## src/rtl/prbs_lfsr_gen.sv

```systemverilog
// ============================================================================
// Module   : prbs_lfsr_gen
// Purpose  : Galois-LFSR PRBS source. It produces OUT_W bits per word over a
//            valid/ready handshake, with seed load, zero-seed guard and wrap
//            detect. The optional macro LFSR_ERR_INJECT_EN adds err_inject,
//            which flips bit 0 of a generated word.
// Revision : 1.0 - initial release
// ============================================================================
`default_nettype none

module prbs_lfsr_gen #(
    parameter int               WIDTH        = 16,
    parameter logic [WIDTH-1:0] TAPS         = 16'hB400,
    parameter int               OUT_W        = 8,
    parameter logic [WIDTH-1:0] DEFAULT_SEED = {{(WIDTH-1){1'b0}}, 1'b1}
) (
    input  logic             clk,
    input  logic             rst,
    input  logic             enable,
    input  logic             seed_load,
    input  logic [WIDTH-1:0] seed,
    input  logic             out_ready,
`ifdef LFSR_ERR_INJECT_EN
    input  logic             err_inject,
`endif
    output logic             out_valid,
    output logic [OUT_W-1:0] out_data,
    output logic [WIDTH-1:0] state,
    output logic             wrap,
    output logic             lockup
);

    logic [WIDTH-1:0] r_state;
    logic [WIDTH-1:0] r_start;
    logic             r_valid;
    logic [OUT_W-1:0] r_data;
    logic             r_wrap;
    logic             r_lockup;

    logic [WIDTH-1:0] w_step;
    logic [OUT_W-1:0] w_bits;
    logic [OUT_W-1:0] w_word;
    logic             w_seed_zero;
    logic [WIDTH-1:0] w_seed_val;
    logic             w_advance;

    // Unroll OUT_W single steps; the earliest output bit lands in bit 0.
    always_comb begin
        w_step = r_state;
        w_bits = '0;
        for (int i = 0; i < OUT_W; i++) begin
            w_bits[i] = w_step[0];
            w_step    = {1'b0, w_step[WIDTH-1:1]} ^ (w_step[0] ? TAPS : '0);
        end
    end

    always_comb begin
        w_word = w_bits;
`ifdef LFSR_ERR_INJECT_EN
        w_word[0] = w_bits[0] ^ err_inject;
`endif
    end

    assign w_seed_zero = (seed == '0);
    assign w_seed_val  = w_seed_zero ? DEFAULT_SEED : seed;
    assign w_advance   = enable && (!r_valid || out_ready);

    always_ff @(posedge clk or posedge rst) begin
        if (rst) begin
            r_state  <= DEFAULT_SEED;
            r_start  <= DEFAULT_SEED;
            r_valid  <= 1'b0;
            r_data   <= '0;
            r_wrap   <= 1'b0;
            r_lockup <= 1'b0;
        end else begin
            r_wrap   <= 1'b0;
            r_lockup <= 1'b0;
            if (seed_load) begin
                r_state  <= w_seed_val;
                r_start  <= w_seed_val;
                r_lockup <= w_seed_zero;
                r_valid  <= 1'b0;
            end else if (w_advance) begin
                r_data  <= w_word;
                r_state <= w_step;
                r_valid <= 1'b1;
                // Wrap compares against the seed the current run started from.
                r_wrap  <= (w_step == r_start);
            end else if (r_valid && out_ready) begin
                r_valid <= 1'b0;
            end
        end
    end

    assign out_valid = r_valid;
    assign out_data  = r_data;
    assign state     = r_state;
    assign wrap      = r_wrap;
    assign lockup    = r_lockup;

endmodule

`default_nettype wire
```

## config.mk

```make
export PLATFORM = ihp-sg13g2
export DESIGN_NAME = prbs_lfsr_gen
export DESIGN_NICKNAME = d
export VERILOG_FILES = /design/src/rtl/prbs_lfsr_gen.sv
export SDC_FILE = /design/constraint.sdc
export NUM_CORES = 1
export LEC_CHECK = 0
export ABC_CLOCK_PERIOD_IN_PS = 1400
export BUFFER_PORTS_ARGS = -buffer_cell sg13g2_buf_4
export CORE_MARGIN = 20
export CORE_UTILIZATION = 55
export DETAILED_ROUTE_END_ITERATION = 8
export PLACE_DENSITY = 0.82
export SYNTH_ARGS = -nofsm -noshare
export SYNTH_HDL_FRONTEND = slang
export SYNTH_SLANG_ARGS = --single-unit
```

## constraint.sdc

```tcl
create_clock -name clk -period 1.4 [get_ports clk]
set_input_delay 0.14 -clock clk [delete_from_list [all_inputs] [get_ports clk]]
set_output_delay 0.14 -clock clk [all_outputs]
set_load 0.03 [all_outputs]
```

## ihp-sg13g2_excerpts/config.mk

```make
# Excerpt of ihp-sg13g2/config.mk
# A value set with ?= is a default, which the design's own settings replace.
export DONT_USE_CELLS += \
sg13g2_lgcp_1 \
sg13g2_sighold \
sg13g2_slgcp_1 \
sg13g2_dfrbp_2
export MIN_ROUTING_LAYER    ?= Metal2
export MAX_ROUTING_LAYER    ?= Metal5
```

## ihp-sg13g2_excerpts/tech.lef

```lef
# Excerpt of ihp-sg13g2/lef/sg13g2_tech.lef
LAYER Metal1
  TYPE ROUTING ;
  DIRECTION HORIZONTAL ;
  PITCH 0.42 ;
  WIDTH 0.16 ;
END Metal1
LAYER Metal2
  TYPE ROUTING ;
  DIRECTION VERTICAL ;
  PITCH 0.48 ;
  WIDTH 0.20 ;
END Metal2
LAYER Metal3
  TYPE ROUTING ;
  DIRECTION HORIZONTAL ;
  PITCH 0.42 ;
  WIDTH 0.20 ;
END Metal3
LAYER Metal4
  TYPE ROUTING ;
  DIRECTION VERTICAL ;
  PITCH 0.48 ;
  WIDTH 0.20 ;
END Metal4
LAYER Metal5
  TYPE ROUTING ;
  DIRECTION HORIZONTAL ;
  PITCH 0.42 ;
  WIDTH 0.20 ;
END Metal5
# Excerpt of ihp-sg13g2/lef/sg13g2_stdcell.lef
SITE CoreSite
  CLASS CORE ;
  SIZE 0.48 BY 3.78 ;
END CoreSite
```

## ihp-sg13g2_excerpts/setRC.tcl

```tcl
# Excerpt of ihp-sg13g2/setRC.tcl
# kohm/um and pF/um, for estimates until the routed wires are extracted.
set_layer_rc -layer Metal2 -resistance 2.53519E-03 -capacitance 1.69121E-04
set_layer_rc -layer Metal3 -resistance 1.54329E-03 -capacitance 1.82832E-04
set_layer_rc -layer Metal4 -resistance 6.31424E-04 -capacitance 1.66454E-04
set_layer_rc -layer Metal5 -resistance 6.84051E-04 -capacitance 8.57431E-05
set_wire_rc -signal -resistance 2.07259E-03 -capacitance 1.73072E-04
set_wire_rc -clock -resistance 2.48603E-03 -capacitance 1.44812E-04
```

## ihp-sg13g2_excerpts/cells.lib

```liberty
/* An excerpt, not the whole library; the values are those that the flow read. It holds, for a
   selection of cell families, the type with the most instances after synthesis (run 1). It also
   covers part of the worst setup path after synthesis (run 1). Some of that path's arcs have their
   delay table, with only the index points near the path's slews and loads. Where several tables fit
   an arc's edges, the slowest sets its delay; tables that set no delay on this path are left out.
   Further tables are examples, with their first few index points only. Everything else is left out.
   */
/* ihp-sg13g2/lib/sg13g2_stdcell_typ_1p20V_25C.lib */
library (sg13g2_stdcell_typ_1p20V_25C) {
  delay_model : table_lookup;
  capacitive_load_unit (1,pf);
  leakage_power_unit : "1pW";
  time_unit : "1ns";
  voltage_unit : "1V";
  nom_temperature : 25;
  nom_voltage : 1.2;
  operating_conditions (sg13g2_stdcell_typ_1p20V_25C) {
    process : 1;
    temperature : 25;
    voltage : 1.2;
  }
  power_lut_template (POWER_7x7ds1) {
    variable_1 : input_transition_time;
    variable_2 : total_output_net_capacitance;
  }
  lu_table_template (TIMING_DELAY_7x7ds1) {
    variable_1 : input_net_transition;
    variable_2 : total_output_net_capacitance;
  }
  power_lut_template (passive_POWER_7x1ds1) {
    variable_1 : input_transition_time;
  }
  cell (sg13g2_dfrbpq_1) {
    area : 48.9888;
    cell_leakage_power : 510.516;
    pin (Q) {
      direction : "output";
      function : "IQ";
      max_capacitance : 0.3;
      timing () {
        related_pin : "CLK";
        timing_sense : non_unate;
        timing_type : rising_edge;
        cell_rise (TIMING_DELAY_7x7ds1) {
          index_1 ("0.0186, 0.0966");
          index_2 ("0.039, 0.0648");
          values ( \
            "0.264872, 0.336742", \
            "0.303134, 0.374646" \
          );
        }
      }
    }
    pin (CLK) {
      direction : "input";
      capacitance : 0.00276968;
      internal_power () {
        rise_power (passive_POWER_7x1ds1) {
          index_1 ("0.0186, 0.0966");
          values ( \
            "0.0110468, 0.0106605" \
          );
        }
      }
    }
    pin (D) {
      direction : "input";
      capacitance : 0.00141962;
    }
    pin (RESET_B) {
      direction : "input";
      capacitance : 0.00508666;
    }
    ff (IQ,IQN) {
      clear : "RESET_B'";
      clocked_on : "CLK";
      next_state : "D";
    }
  }
  cell (sg13g2_nand4_1) {
    area : 10.8864;
    pin (Y) {
      direction : "output";
      function : "!(A*B*C*D)";
      max_capacitance : 0.3;
      timing () {
        related_pin : "D";
        timing_sense : negative_unate;
        timing_type : combinational;
        cell_fall (TIMING_DELAY_7x7ds1) {
          index_1 ("0.0186, 0.0966");
          index_2 ("0.001, 0.0234, 0.039");
          values ( \
            "0.0829563, 0.26089, 0.383439", \
            "0.108794, 0.289985, 0.412895" \
          );
        }
      }
    }
    pin (A) {
      direction : "input";
      capacitance : 0.00287103;
    }
    pin (B) {
      direction : "input";
      capacitance : 0.00301034;
    }
    pin (C) {
      direction : "input";
      capacitance : 0.00302907;
    }
    pin (D) {
      direction : "input";
      capacitance : 0.00299934;
    }
  }
  cell (sg13g2_nor4_1) {
    area : 10.8864;
    pin (Y) {
      direction : "output";
      function : "!(A+B+C+D)";
      max_capacitance : 0.3;
      timing () {
        related_pin : "A";
        timing_sense : negative_unate;
        timing_type : combinational;
        cell_rise (TIMING_DELAY_7x7ds1) {
          index_1 ("0.0186, 0.0966");
          index_2 ("0.001, 0.0234, 0.039");
          values ( \
            "0.11587, 0.382602, 0.56597", \
            "0.141161, 0.408673, 0.592505" \
          );
        }
      }
    }
    pin (A) {
      direction : "input";
      capacitance : 0.00298675;
    }
    pin (B) {
      direction : "input";
      capacitance : 0.003003;
    }
    pin (C) {
      direction : "input";
      capacitance : 0.00297233;
    }
    pin (D) {
      direction : "input";
      capacitance : 0.00283259;
    }
  }
  cell (sg13g2_o21ai_1) {
    area : 9.072;
    cell_leakage_power : 126.64;
    pin (Y) {
      direction : "output";
      function : "!((A1+A2)*B1)";
      max_capacitance : 0.3;
    }
    pin (A1) {
      direction : "input";
      capacitance : 0.00337155;
    }
    pin (A2) {
      direction : "input";
      capacitance : 0.0033406;
    }
    pin (B1) {
      direction : "input";
      capacitance : 0.00320963;
    }
  }
  cell (sg13g2_xnor2_1) {
    area : 14.5152;
    cell_leakage_power : 194.767;
    pin (Y) {
      direction : "output";
      function : "!(A^B)";
      max_capacitance : 0.3;
      timing () {
        related_pin : "A";
        timing_sense : positive_unate;
        timing_type : combinational;
        when : "B";
        cell_rise (TIMING_DELAY_7x7ds1) {
          index_1 ("0.0966, 0.174, 0.3294");
          index_2 ("0.001, 0.0234");
          values ( \
            "0.10391, 0.172873", \
            "0.125105, 0.195179", \
            "0.155739, 0.228027" \
          );
        }
      }
      internal_power () {
        related_pin : "B";
        rise_power (POWER_7x7ds1) {
          index_1 ("0.0186, 0.0966, 0.174");
          index_2 ("0.001, 0.0234");
          values ( \
            "0.00795466, 0.0079216", \
            "0.00761747, 0.00777512", \
            "0.00762305, 0.00778906" \
          );
        }
      }
    }
    pin (A) {
      direction : "input";
      capacitance : 0.00562179;
    }
    pin (B) {
      direction : "input";
      capacitance : 0.00508831;
    }
  }
}
```

---- Yosys cells after proc, flatten, opt, wreduce, memory -nomap -nowiden ----
Cells that the tools add are included.
storage, ports and cells
  bits in registers ....................... 43
  input port bits ......................... 21
  output and inout port bits .............. 27
cells by class
  reduce and logical (&&, ||, !) cells .... 8
  bitwise operators ....................... 9
  muxes and demuxes ....................... 17
  equal/unequal tests ..................... 1
operator list
  operator             number
  $mux W16             11
  $xor A15 B16 Y16     8
  $eq A16 B16 Y1       1
  $logic_not A16 Y1    1
  $mux W1              6
  $reduce_bool A3 Y1   1
  $logic_and A1 B1 Y1  2
  $reduce_and A2 Y1    1
  $reduce_bool A2 Y1   1
  $logic_not A1 Y1     1
  $logic_or A1 B1 Y1   1
  $not A1 Y1           1

---- Depth between registers and ports, before layout ----
Gate-level depths: netlist (run 1).
  depth in word-level cells ............... 19
  mapped depth ............................ 7
  depth with buffers taken out ............ 5

---- Worst setup path before layout (run 1) ----
OpenSTA, ideal clock, no wires.
  kind .................................... register to register
  start point ............................. register r_state[1] (netlist: state[1])
  end point ............................... register r_wrap (netlist: wrap)
  period minus slack after synthesis ...... 1.138 ns
  setup time .............................. 0.139 ns
  data required time ...................... 1.261 ns
  path slack .............................. 0.262 ns
  stages on the path, launching flop included .. 6
  data arrival time ....................... 0.999 ns
  cell sequence ........................... dfrbpq_1 > xor2_1 > xnor2_1 > xnor2_1 > nand4_1 > nor4_1
between the ends
  word-level cells in the longest chain between the ends .. 12
RTL lines
  element                        RTL line  RTL
  from (decl)                    33        logic [WIDTH-1:0] r_state;
  from (signal assigned)         80        r_state <= w_seed_val;
  from (signal assigned)         86        r_state <= w_step;
  $xor A15 B16 Y16               53        w_step = {1'b0, w_step[WIDTH-1:1]} ^ (w_step[0] ? TAPS : '0);
  $mux W16                       53
  $xor A15 B16 Y16 (7 in a row)  53
  $eq A16 B16 Y1                 89        r_wrap <= (w_step == r_start);
  $mux W1                        84        end else if (w_advance) begin
  $mux W1                        79        if (seed_load) begin
  to (signal assigned)           89
  to (decl)                      37        logic r_wrap;
Every way passes these cells.
A chain may end at the register's enable or synchronous reset.

---- Worst setup path in the final report (run 1) ----
  start point ............................. register r_state[7] (netlist: state[7])
  end point ............................... register r_wrap (netlist: wrap)
between the ends
  word-level cells in the longest chain between the ends .. 12
RTL lines
  element                        RTL line
  $xor A15 B16 Y16 (7 in a row)  53
  $mux W16                       53
  $xor A15 B16 Y16               53
  $eq A16 B16 Y1                 89
  $mux W1                        84
  $mux W1                        79
Every way passes these cells.

---- The excerpt's cells in the synthesized netlist (run 1) ----
cells by type
  library cell                   number  area (µm²)
  dfrbpq_1                       43      2,106.5
  o21ai_1                        29      263.1
  xnor2_1                        25      362.9
  nor4_1                         6       65.3
  nand4_1                        2       21.8
  types not in the excerpt (17)  105     1,055.9
  all cells                      210     3,875.5

---- Slew, load and delay along the worst setup path after synthesis (run 1) ----
OpenSTA, ideal clock, no wires.
start of the path
  kind .................................... register to register
  clock arrival at the launching flip-flop .. 0.0000 ns
arc by arc
  library cell  pins    transitions  slew at the input (ns)  load (pF)  arc delay (ns)  output arrival (ns)
  dfrbpq_1      CLK->Q  rise->rise   0.0000                  0.0529     0.2944          0.2944
  xor2_1        A->X    rise->rise   0.2212                  0.0113     0.2056          0.5001
  xnor2_1       A->Y    rise->rise   0.1367                  0.0074     0.1348          0.6349
  xnor2_1       B->Y    rise->rise   0.1005                  0.0031     0.1079          0.7427
  nand4_1       D->Y    rise->fall   0.0692                  0.0030     0.1160          0.8587
  nor4_1        A->Y    fall->rise   0.0787                  0.0014     0.1402          0.9990
at the end point
  data arrival time ....................... 0.9990 ns
  data required time ...................... 1.2609 ns
  path slack .............................. 0.2620 ns

==> results of run 1 <==
## power groups by stage
stage / logic [mW] / clock network [mW] / registers, mW
after floorplan: 0.422 / 0 / 2.05
after global placement: 0.785 / 0 / 1.97
after detailed placement: 0.796 / 0 / 1.97
after CTS: 0.810 / 0.541 / 1.95
after global routing: 0.867 / 0.580 / 1.96
final: 0.807 / 0.529 / 1.95
## routing by layer
| metal | track usage (%) | share of wire, % | up-vias |
|---|---|---|---|
| Metal1 | - | - | 877 |
| Metal5 | 0 | 0.55 | - |
| Metal3 | 11.2 | 44 | 42 |
| Metal2 | 18.1 | 52 | 757 |
| Metal4 | 0 | 3.0 | 4 |
## logic make-up (layout without fill, tap and decap cells)
logic type,after synthesis,count (layout)
mux,17,17
xor+xnor,33,33
compound gates,44,44
simple gates,46,46
buf+inv,27,97
flops,43,43
## synth_stat cells (all sizes together)
master,number,area (µm²)
inv,17,92.5
nand3,2,18.1
nor2b,3,27.2
nor2,10,72.6
nor3,1,9.07
and2,1,9.07
a22oi,1,10.8
o21ai,29,263
nand3b,2,25.4
a21oi,14,127
mux2,17,312
xor2,8,116
nand2,17,123
nand2b,2,18.1
xnor2,25,363
dfrbpq,43,2110
nand4,2,21.8
buf,10,94.3
nor4,6,65.3
## sequential cells by signal (all words and copies together) (netlist names)
signal,cells
state,16
r_start,16
wrap,1
out_data,8
out_valid,1
lockup,1
## path summary, 6_finish.rpt
kind	startpoint	to	slack (ns)	cells past startpoint
setup / recovery	state[7]$_DFFE_PP0P_	wrap$_DFF_PP0_	0.13	5
hold / removal	seed_load	out_valid$_DFFE_PP0P_	0.07	2
setup reg to reg	state[7]$_DFFE_PP0P_	wrap$_DFF_PP0_	0.13	5
hold reg to reg	out_data[0]$_DFFE_PP0P_	out_data[0]$_DFFE_PP0P_	0.29	2
max in group asynchronous	rst	out_data[7]$_DFFE_PP0P_	0.81	4
min in group asynchronous	rst	wrap$_DFF_PP0_	0.22	2
## critical path, delay by kind of cell (launching register included)
kind	cells	cell delay, ns
xor+xnor	1	0.26
simple gates	2	0.32
compound gates	2	0.24
flops	1	0.30
## cell type report
type,count,area [µm²]
Clock inverter,5,27.2
Sequential cell,43,2110
Timing Repair Buffer,66,826
Multi-Input combinational cell,140,1580
Clock buffer,9,131
Fill cell,300,1870
Inverter,17,92.5
## per-stage QoR
step	instance area, µm²	hold WS [ns]	total power, mW	utilization [%]	worst slack (ns)
6_report	4760	0.0695	3.28	71.9	0.130
5_1_grt	4760	0.0550	3.41	71.9	0.0663
4_1_cts	4760	0.0621	3.30	71.9	0.166
3_3_place_gp	4610	0.274	2.75	69.5	0.278
3_5_place_dp	4610	0.279	2.77	69.5	0.237
2_1_floorplan	3880	0.243	2.47	-	0.262
==> out/results.ini, run 1 <==
[synth]
synth_compound_area_share_pct=10.3
synth-simple-area-share_pct=10.1
synth_comb_area_leader=XOR/XNOR gates
yosysWarnings=1
syn_inst=210
ys_seq_area_share_pct=54.4
netlist_area_um2=3880
ys_types=22
ys_ff_latch=43
yosys.area_share.xor_xnor_pct=12.4
syn_area_per_cell_um2=18.5
synth.area.mux_share_pct=8.05
synth_fp_nets=231

[hold_path]
hold_path.class=input pin to flop

[sta]
min_period_over_period_pct=90.7
grt_setup_unrepaired=no
max_freq_ghz=0.787
hold_violations=0
skew_ns=0.00369
relSlewSlack_pct=89.7
fin_tns_setup_ns=0
fin_crit_ns=1.27
drv_slew=0
setup_viol=0
fanout_violations=0
max_slew.worst_pin.slew_ns=0.259

[routing]
vias=1680
drt_first_pass_iters=4
wl_metal4_um=233
drc=0
avgRoutedWirePerCell_um=27.4
drt.antenna.violating_nets=0
drtIter0Drc=144
routed_wl_um=7660
wl_metal3_um=3370
via_per_inst=6.00
wl_metal2_um=4010

[finish]
final_common_cell=buf_4
nets=298
final_cell_mix=buf_4 (56), dfrbpq_1 (43), o21ai_1 (29)
drive_gt1_share_pct=21.8
num_antenna_cells=0
area_growth_pct=22.9
final_cells=280

[global_route]
grt_max_degree=9
groute.usage.overall_pct=7.11
antenna_found_initial=0
grt_pass1_vias=1772
grt_overflow=0
grt_pass1_wl_um=11900

[power]
ir_drop_uv=3710
swShare_pct=24.5
switchingPower_uw=804
power_frac_seq_pct=59.3
p_int_mw=2.48
p_per_area_nw_per_um2=689
p_leak_nw=150
clockPowerShare_pct=16.1
pwr-share-comb_pct=24.6

[cts]
cts_tree=done
cts_made_buffers=9
root_buffer=buf_4
postCtsSetupBuffers=0
post_cts_resize_count=0
clock-sinks=43
cts_hold_buf=0
clockBufferDepth=2
htreeDepth=3
clk_latency_ns=0.23
clk_pin_slew_ns=0.05

[floorplanning]
io-pin-count=48
start_util_pct=58.5
dieArea_um2=15400
row_count=21
chipHeight_um=124
die_w_um=124
core_um2=6630
taps=0

[place]
place_inst=266
hpwlAfterDp_um=6150
io_buffers=47
gp_congestion=0.493

[worst_setup_path]
crit_path_frequent_cell=o21ai_1
slowest_delay_ns=0.30
end_kind=flop
crit_slowest_cell=dfrbpq_1
worst_setup_path_start_kind=flop
worstPathArrival_ns=1.36
worstPathCellList=xnor2_1, o21ai_1, o21ai_1, nand4_1, nor4_1
path_class=flop to flop
cp.required_ns=1.49
critPathMaxFanout=7

[flow_run]
maxCapViolCount=0

[run_status]
status=completed

Power figures use the tool's default switching activity.
==> run 2, diff against run 1 <==
--- a/config.mk
+++ b/config.mk
@@ -7,10 +7,12 @@
 export LEC_CHECK = 0
 export ABC_CLOCK_PERIOD_IN_PS = 1400
 export BUFFER_PORTS_ARGS = -buffer_cell sg13g2_buf_4
+export CELL_PAD_IN_SITES_DETAIL_PLACEMENT = 0
+export CELL_PAD_IN_SITES_GLOBAL_PLACEMENT = 1
 export CORE_MARGIN = 20
-export CORE_UTILIZATION = 55
+export CORE_UTILIZATION = 44
 export DETAILED_ROUTE_END_ITERATION = 8
-export PLACE_DENSITY = 0.82
+export PLACE_DENSITY_LB_ADDON = 0.1
 export SYNTH_ARGS = -nofsm -noshare
 export SYNTH_HDL_FRONTEND = slang
 export SYNTH_SLANG_ARGS = --single-unit
==> out/results.ini, run 2 (synthesis results as in run 1) <==
[run_status]
status=completed

[cts]
cts_tree=done
clockBufferDepth=2
post_cts_resize_count=0
clock-sinks=43
clk_latency_ns=0.23
htreeDepth=3
clk_pin_slew_ns=0.04
postCtsSetupBuffers=0
root_buffer=buf_4
cts_made_buffers=9
cts_hold_buf=0

[global_route]
grt_pass1_vias=1769
antenna_found_initial=0
grt_overflow=0
grt_pass1_wl_um=11900
groute.usage.overall_pct=6.31
grt_max_degree=9

[sta]
fanout_violations=0
fin_crit_ns=1.18
relSlewSlack_pct=89.2
hold_violations=0
min_period_over_period_pct=84.3
grt_setup_unrepaired=no
max_freq_ghz=0.848
drv_slew=0
fin_tns_setup_ns=0
setup_viol=0
max_slew.worst_pin.slew_ns=0.270
skew_ns=0.00596

[floorplanning]
row_count=24
core_um2=8490
io-pin-count=48
start_util_pct=45.6
taps=0
dieArea_um2=17900
chipHeight_um=134
die_w_um=134

[routing]
drc=0
vias=1656
routed_wl_um=7780
drt.antenna.violating_nets=0
via_per_inst=5.81
routed.top_layer=Metal4
drtIter0Drc=70
wl_metal4_um=96
drt_first_pass_iters=4
avgRoutedWirePerCell_um=27.3
wl_metal2_um=3930
wl_metal3_um=3750

[worst_setup_path]
slowest_delay_ns=0.26
r2r-start=state[5]$_DFFE_PP0P_
end_kind=flop
cp_top_family=XOR/XNOR gates
reg2reg_depth=5
worstPathArrival_ns=1.27
crit_path_frequent_cell=xnor2_1
worst_setup_path_start_kind=flop
r2r-end=wrap$_DFF_PP0_
path_class=flop to flop
reg2reg_slack_ns=0.22
critPathMaxFanout=5
cp.required_ns=1.49
crit_slowest_cell=dfrbpq_1
path_buf_inv=0
worstPathCellList=xnor2_1, xnor2_1, xnor2_1, nand4_1, nor4_1

[power]
ir_drop_uv=5670
pwr-share-comb_pct=24.6
p_int_mw=2.49
clockPowerShare_pct=15.8
switchingPower_uw=782
p_per_area_nw_per_um2=680
power_frac_seq_pct=59.6
swShare_pct=23.9
p_leak_nw=261

[finish]
drive_gt1_share_pct=21.8
final_cells=285
final_cell_mix=buf_4 (57), dfrbpq_1 (43), o21ai_1 (29)
nets=303
area_growth_pct=24.1
nFillCells=466
num_antenna_cells=0
final_common_cell=buf_4

[hold_path]
hold_end=out_valid$_DFFE_PP0P_
hold_path.class=input pin to flop
min-delay-start=enable
min_path_cells=3

[flow_run]
maxCapViolCount=0

[place]
io_buffers=47
place_inst=271
hpwlAfterDp_um=6410
gp_congestion=0.489

==> run 2: how the worst max path moves through the flow <==
| stage | from | end | slack, ns | cells after the start |
|---|---|---|---|---|
| final | state[5]$_DFFE_PP0P_ | wrap$_DFF_PP0_ | 0.22 | 5 |
| after global routing | state[3]$_DFFE_PP0P_ | wrap$_DFF_PP0_ | 0.13 | 5 |
| after CTS | state[5]$_DFFE_PP0P_ | wrap$_DFF_PP0_ | 0.23 | 5 |
| after detailed placement | state[5]$_DFFE_PP0P_ | wrap$_DFF_PP0_ | 0.24 | 5 |
| after global placement | state[5]$_DFFE_PP0P_ | wrap$_DFF_PP0_ | 0.22 | 5 |
| after floorplan | state[1]$_DFFE_PP0P_ | wrap$_DFF_PP0_ | 0.26 | 5 |
==> run 2: metrics by stage <==
| stage | power [mW] | instance area, µm² | worst slack [ns] | util (%) | hold slack (ns) |
|---|---|---|---|---|---|
| 3_5_place_dp | 2.78 | 4650 | 0.245 | 54.8 | 0.290 |
| 2_1_floorplan | 2.47 | 3880 | 0.262 | - | 0.243 |
| 5_1_grt | 3.41 | 4810 | 0.129 | 56.6 | 0.0826 |
| 3_3_place_gp | 2.78 | 4650 | 0.224 | 54.8 | 0.289 |
| 4_1_cts | 3.30 | 4810 | 0.226 | 56.6 | 0.0865 |
| 6_report | 3.27 | 4810 | 0.220 | 56.6 | 0.0934 |
==> run 2: final cells by class <==
type	instances	area [µm²]	share of cell area [%]
clock buffers	9	131	2.72
clock inverters	5	27.2	0.566
inverters	17	92.5	1.92
multi-input cells	140	1580	32.9
flip-flops and latches	43	2110	43.8
repair buffers	71	869	18.1
==> run 2: power groups by stage <==
stage,sequential (mW),clock [mW],combinational [mW]
2_1_floorplan,2.05,0,0.422
5_1_grt,1.96,0.574,0.876
3_3_place_gp,1.97,0,0.814
4_1_cts,1.95,0.531,0.815
6_report,1.95,0.517,0.804
3_5_place_dp,1.97,0,0.810
==> run 2: worst register-to-register path: stages (launching register included) <==
cell	delay [ns]
dfrbpq_1	0.26
xnor2_1	0.22
xnor2_1	0.17
xnor2_1	0.12
nand4_1	0.12
nor4_1	0.15
==> run 2: layer usage <==
metal / global-route usage (%) / up-vias
Metal1: - / 884
Metal2: 15.1 / 758
Metal3: 10.7 / 14
Metal4: 0 / 0
Metal5: 0 / -
==> run 3, diff against run 2 <==
--- a/config.mk
+++ b/config.mk
@@ -5,7 +5,7 @@
 export SDC_FILE = /design/constraint.sdc
 export NUM_CORES = 1
 export LEC_CHECK = 0
-export ABC_CLOCK_PERIOD_IN_PS = 1400
+export ABC_CLOCK_PERIOD_IN_PS = 1200
 export BUFFER_PORTS_ARGS = -buffer_cell sg13g2_buf_4
 export CELL_PAD_IN_SITES_DETAIL_PLACEMENT = 0
 export CELL_PAD_IN_SITES_GLOBAL_PLACEMENT = 1
==> constraint.sdc (replaced) <==
create_clock -name clk -period 1.2 [get_ports clk]
set_input_delay 0.12 -clock clk [delete_from_list [all_inputs] [get_ports clk]]
set_output_delay 0.12 -clock clk [all_outputs]
set_load 0.03 [all_outputs]
==> out/results.ini, run 3 (synthesis results as in run 1) <==
[run_status]
status=completed

[worst_setup_path]
path_class=flop to flop
worst_setup_path_start_kind=flop
critPathMaxFanout=6
reg2reg_slack_ns=0.08
reg2reg_depth=5
r2r-end=wrap$_DFF_PP0_
end_kind=flop
r2r-start=state[4]$_DFFE_PP0P_
worstPathArrival_ns=1.21
cp.required_ns=1.29

[cts]
clk_pin_slew_ns=0.05
clock-sinks=43
cts_tree=done
root_buffer=buf_4
clockBufferDepth=2
cts_made_buffers=9
htreeDepth=3
clk_latency_ns=0.23

[sta]
max_freq_ghz=0.893
min_period_over_period_pct=93.3
max_slew.worst_pin.slew_ns=0.244
skew_ns=0.00344
fin_tns_setup_ns=0
drv_slew=0
hold_violations=0
fanout_violations=0
grt_setup_unrepaired=no
relSlewSlack_pct=90.3
fin_crit_ns=1.12
setup_viol=0

[global_route]
grt_overflow=0
antenna_found_initial=0
grt_max_degree=9
groute.usage.overall_pct=6.45
grt_pass1_wl_um=12300
grt_pass1_vias=1785

[floorplanning]
core_um2=8490
taps=0
row_count=24
start_util_pct=45.6
dieArea_um2=17900
die_w_um=134
io-pin-count=48
chipHeight_um=134

[finish]
fin_area_um2=4870
final_cell_mix=buf_4 (56), dfrbpq_1 (40), o21ai_1 (29)
num_antenna_cells=0
final_common_cell=buf_4
nets=309
multi_input_area_um2=1580
post-route-util_pct=57.4
area_growth_pct=25.7
nFillCells=484
final_cells=291
register_area_um2=2110
drive_gt1_share_pct=23.4

[routing]
routed_wl_um=7910
wl_metal2_um=3930
avgRoutedWirePerCell_um=27.2
drtIter0Drc=70
wl_metal3_um=3670
drt.antenna.violating_nets=0
via_per_inst=5.67
wl_metal4_um=309
vias=1651
drc=0
drt_first_pass_iters=4

[power]
pwr-share-comb_pct=25.3
p_per_area_nw_per_um2=789
clockPowerShare_pct=15.9
p_int_mw=2.92
ir_drop_uv=3930
power_frac_seq_pct=58.8
switchingPower_uw=920
p_leak_nw=256
swShare_pct=23.9

[hold_path]
min_path_cells=3
hold_path.class=input pin to flop
min-delay-start=enable
hold_end=out_valid$_DFFE_PP0P_

[flow_run]
maxCapViolCount=0

[place]
place_inst=274
gp_congestion=0.489
io_buffers=47
placed_area_um2=4680
hpwlAfterDp_um=6500

## run 3: power by group through the flow
stage	registers, mW	clock network [mW]	logic (mW)
global route	2.28	0.669	1.06
CTS	2.26	0.627	0.973
floorplan	2.39	0	0.492
detailed placement	2.28	0	0.969
finish	2.26	0.609	0.974
global placement	2.28	0	0.970
## run 3: metal layers
| metal | track usage [%] | up-vias | part of all wire (%) |
|---|---|---|---|
| Metal5 | 0 | - | 0 |
| Metal4 | 0 | 0 | 3.9 |
| Metal3 | 10.5 | 36 | 46 |
| Metal2 | 15.9 | 725 | 50 |
| Metal1 | - | 890 | - |
## run 3: stage by stage
stage / hold WS [ns] / power, mW / worst slack, ns
after detailed placement: 0.278 / 3.25 / 0.0528
final: 0.0644 / 3.84 / 0.0806
after global routing: 0.0474 / 4.01 / 0.0117
after global placement: 0.279 / 3.25 / 0.0535
after CTS: 0.0523 / 3.86 / 0.0194
after floorplan: 0.223 / 2.88 / 0.0620
## run 3: worst max-delay path, stage by stage (launching register included)
cell,delay [ns]
dfrbpq_2,0.24
xor2_1,0.18
xnor2_1,0.15
xnor2_1,0.12
nand4_1,0.13
nor4_1,0.15
## run 3: worst max-delay path by stage
stage          cells after the start        endpoint  slack, ns                  from
2_1_floorplan                      5  wrap$_DFF_PP0_       0.06  state[1]$_DFFE_PP0P_
3_3_place_gp                       5  wrap$_DFF_PP0_       0.05  state[3]$_DFFE_PP0P_
3_5_place_dp                       5  wrap$_DFF_PP0_       0.05  state[4]$_DFFE_PP0P_
4_1_cts                            5  wrap$_DFF_PP0_       0.02  state[4]$_DFFE_PP0P_
5_1_grt                            5  wrap$_DFF_PP0_       0.01  state[0]$_DFFE_PP1P_
6_report                           5  wrap$_DFF_PP0_       0.08  state[4]$_DFFE_PP0P_
## run 3: cell type report
class | instances | share of cell area [%]
inverters | 17 | 1.90
clock inverters | 5 | 0.559
repair buffers | 77 | 19.0
multi-input cells | 140 | 32.5
clock buffers | 9 | 2.68
flip-flops and latches | 43 | 43.4
## run 3: repair_timing
action                     CTS  global route
hold buffers                 0             0
gates resized for setup      0             4
setup endpoints to repair    0             1
setup buffers                0             3
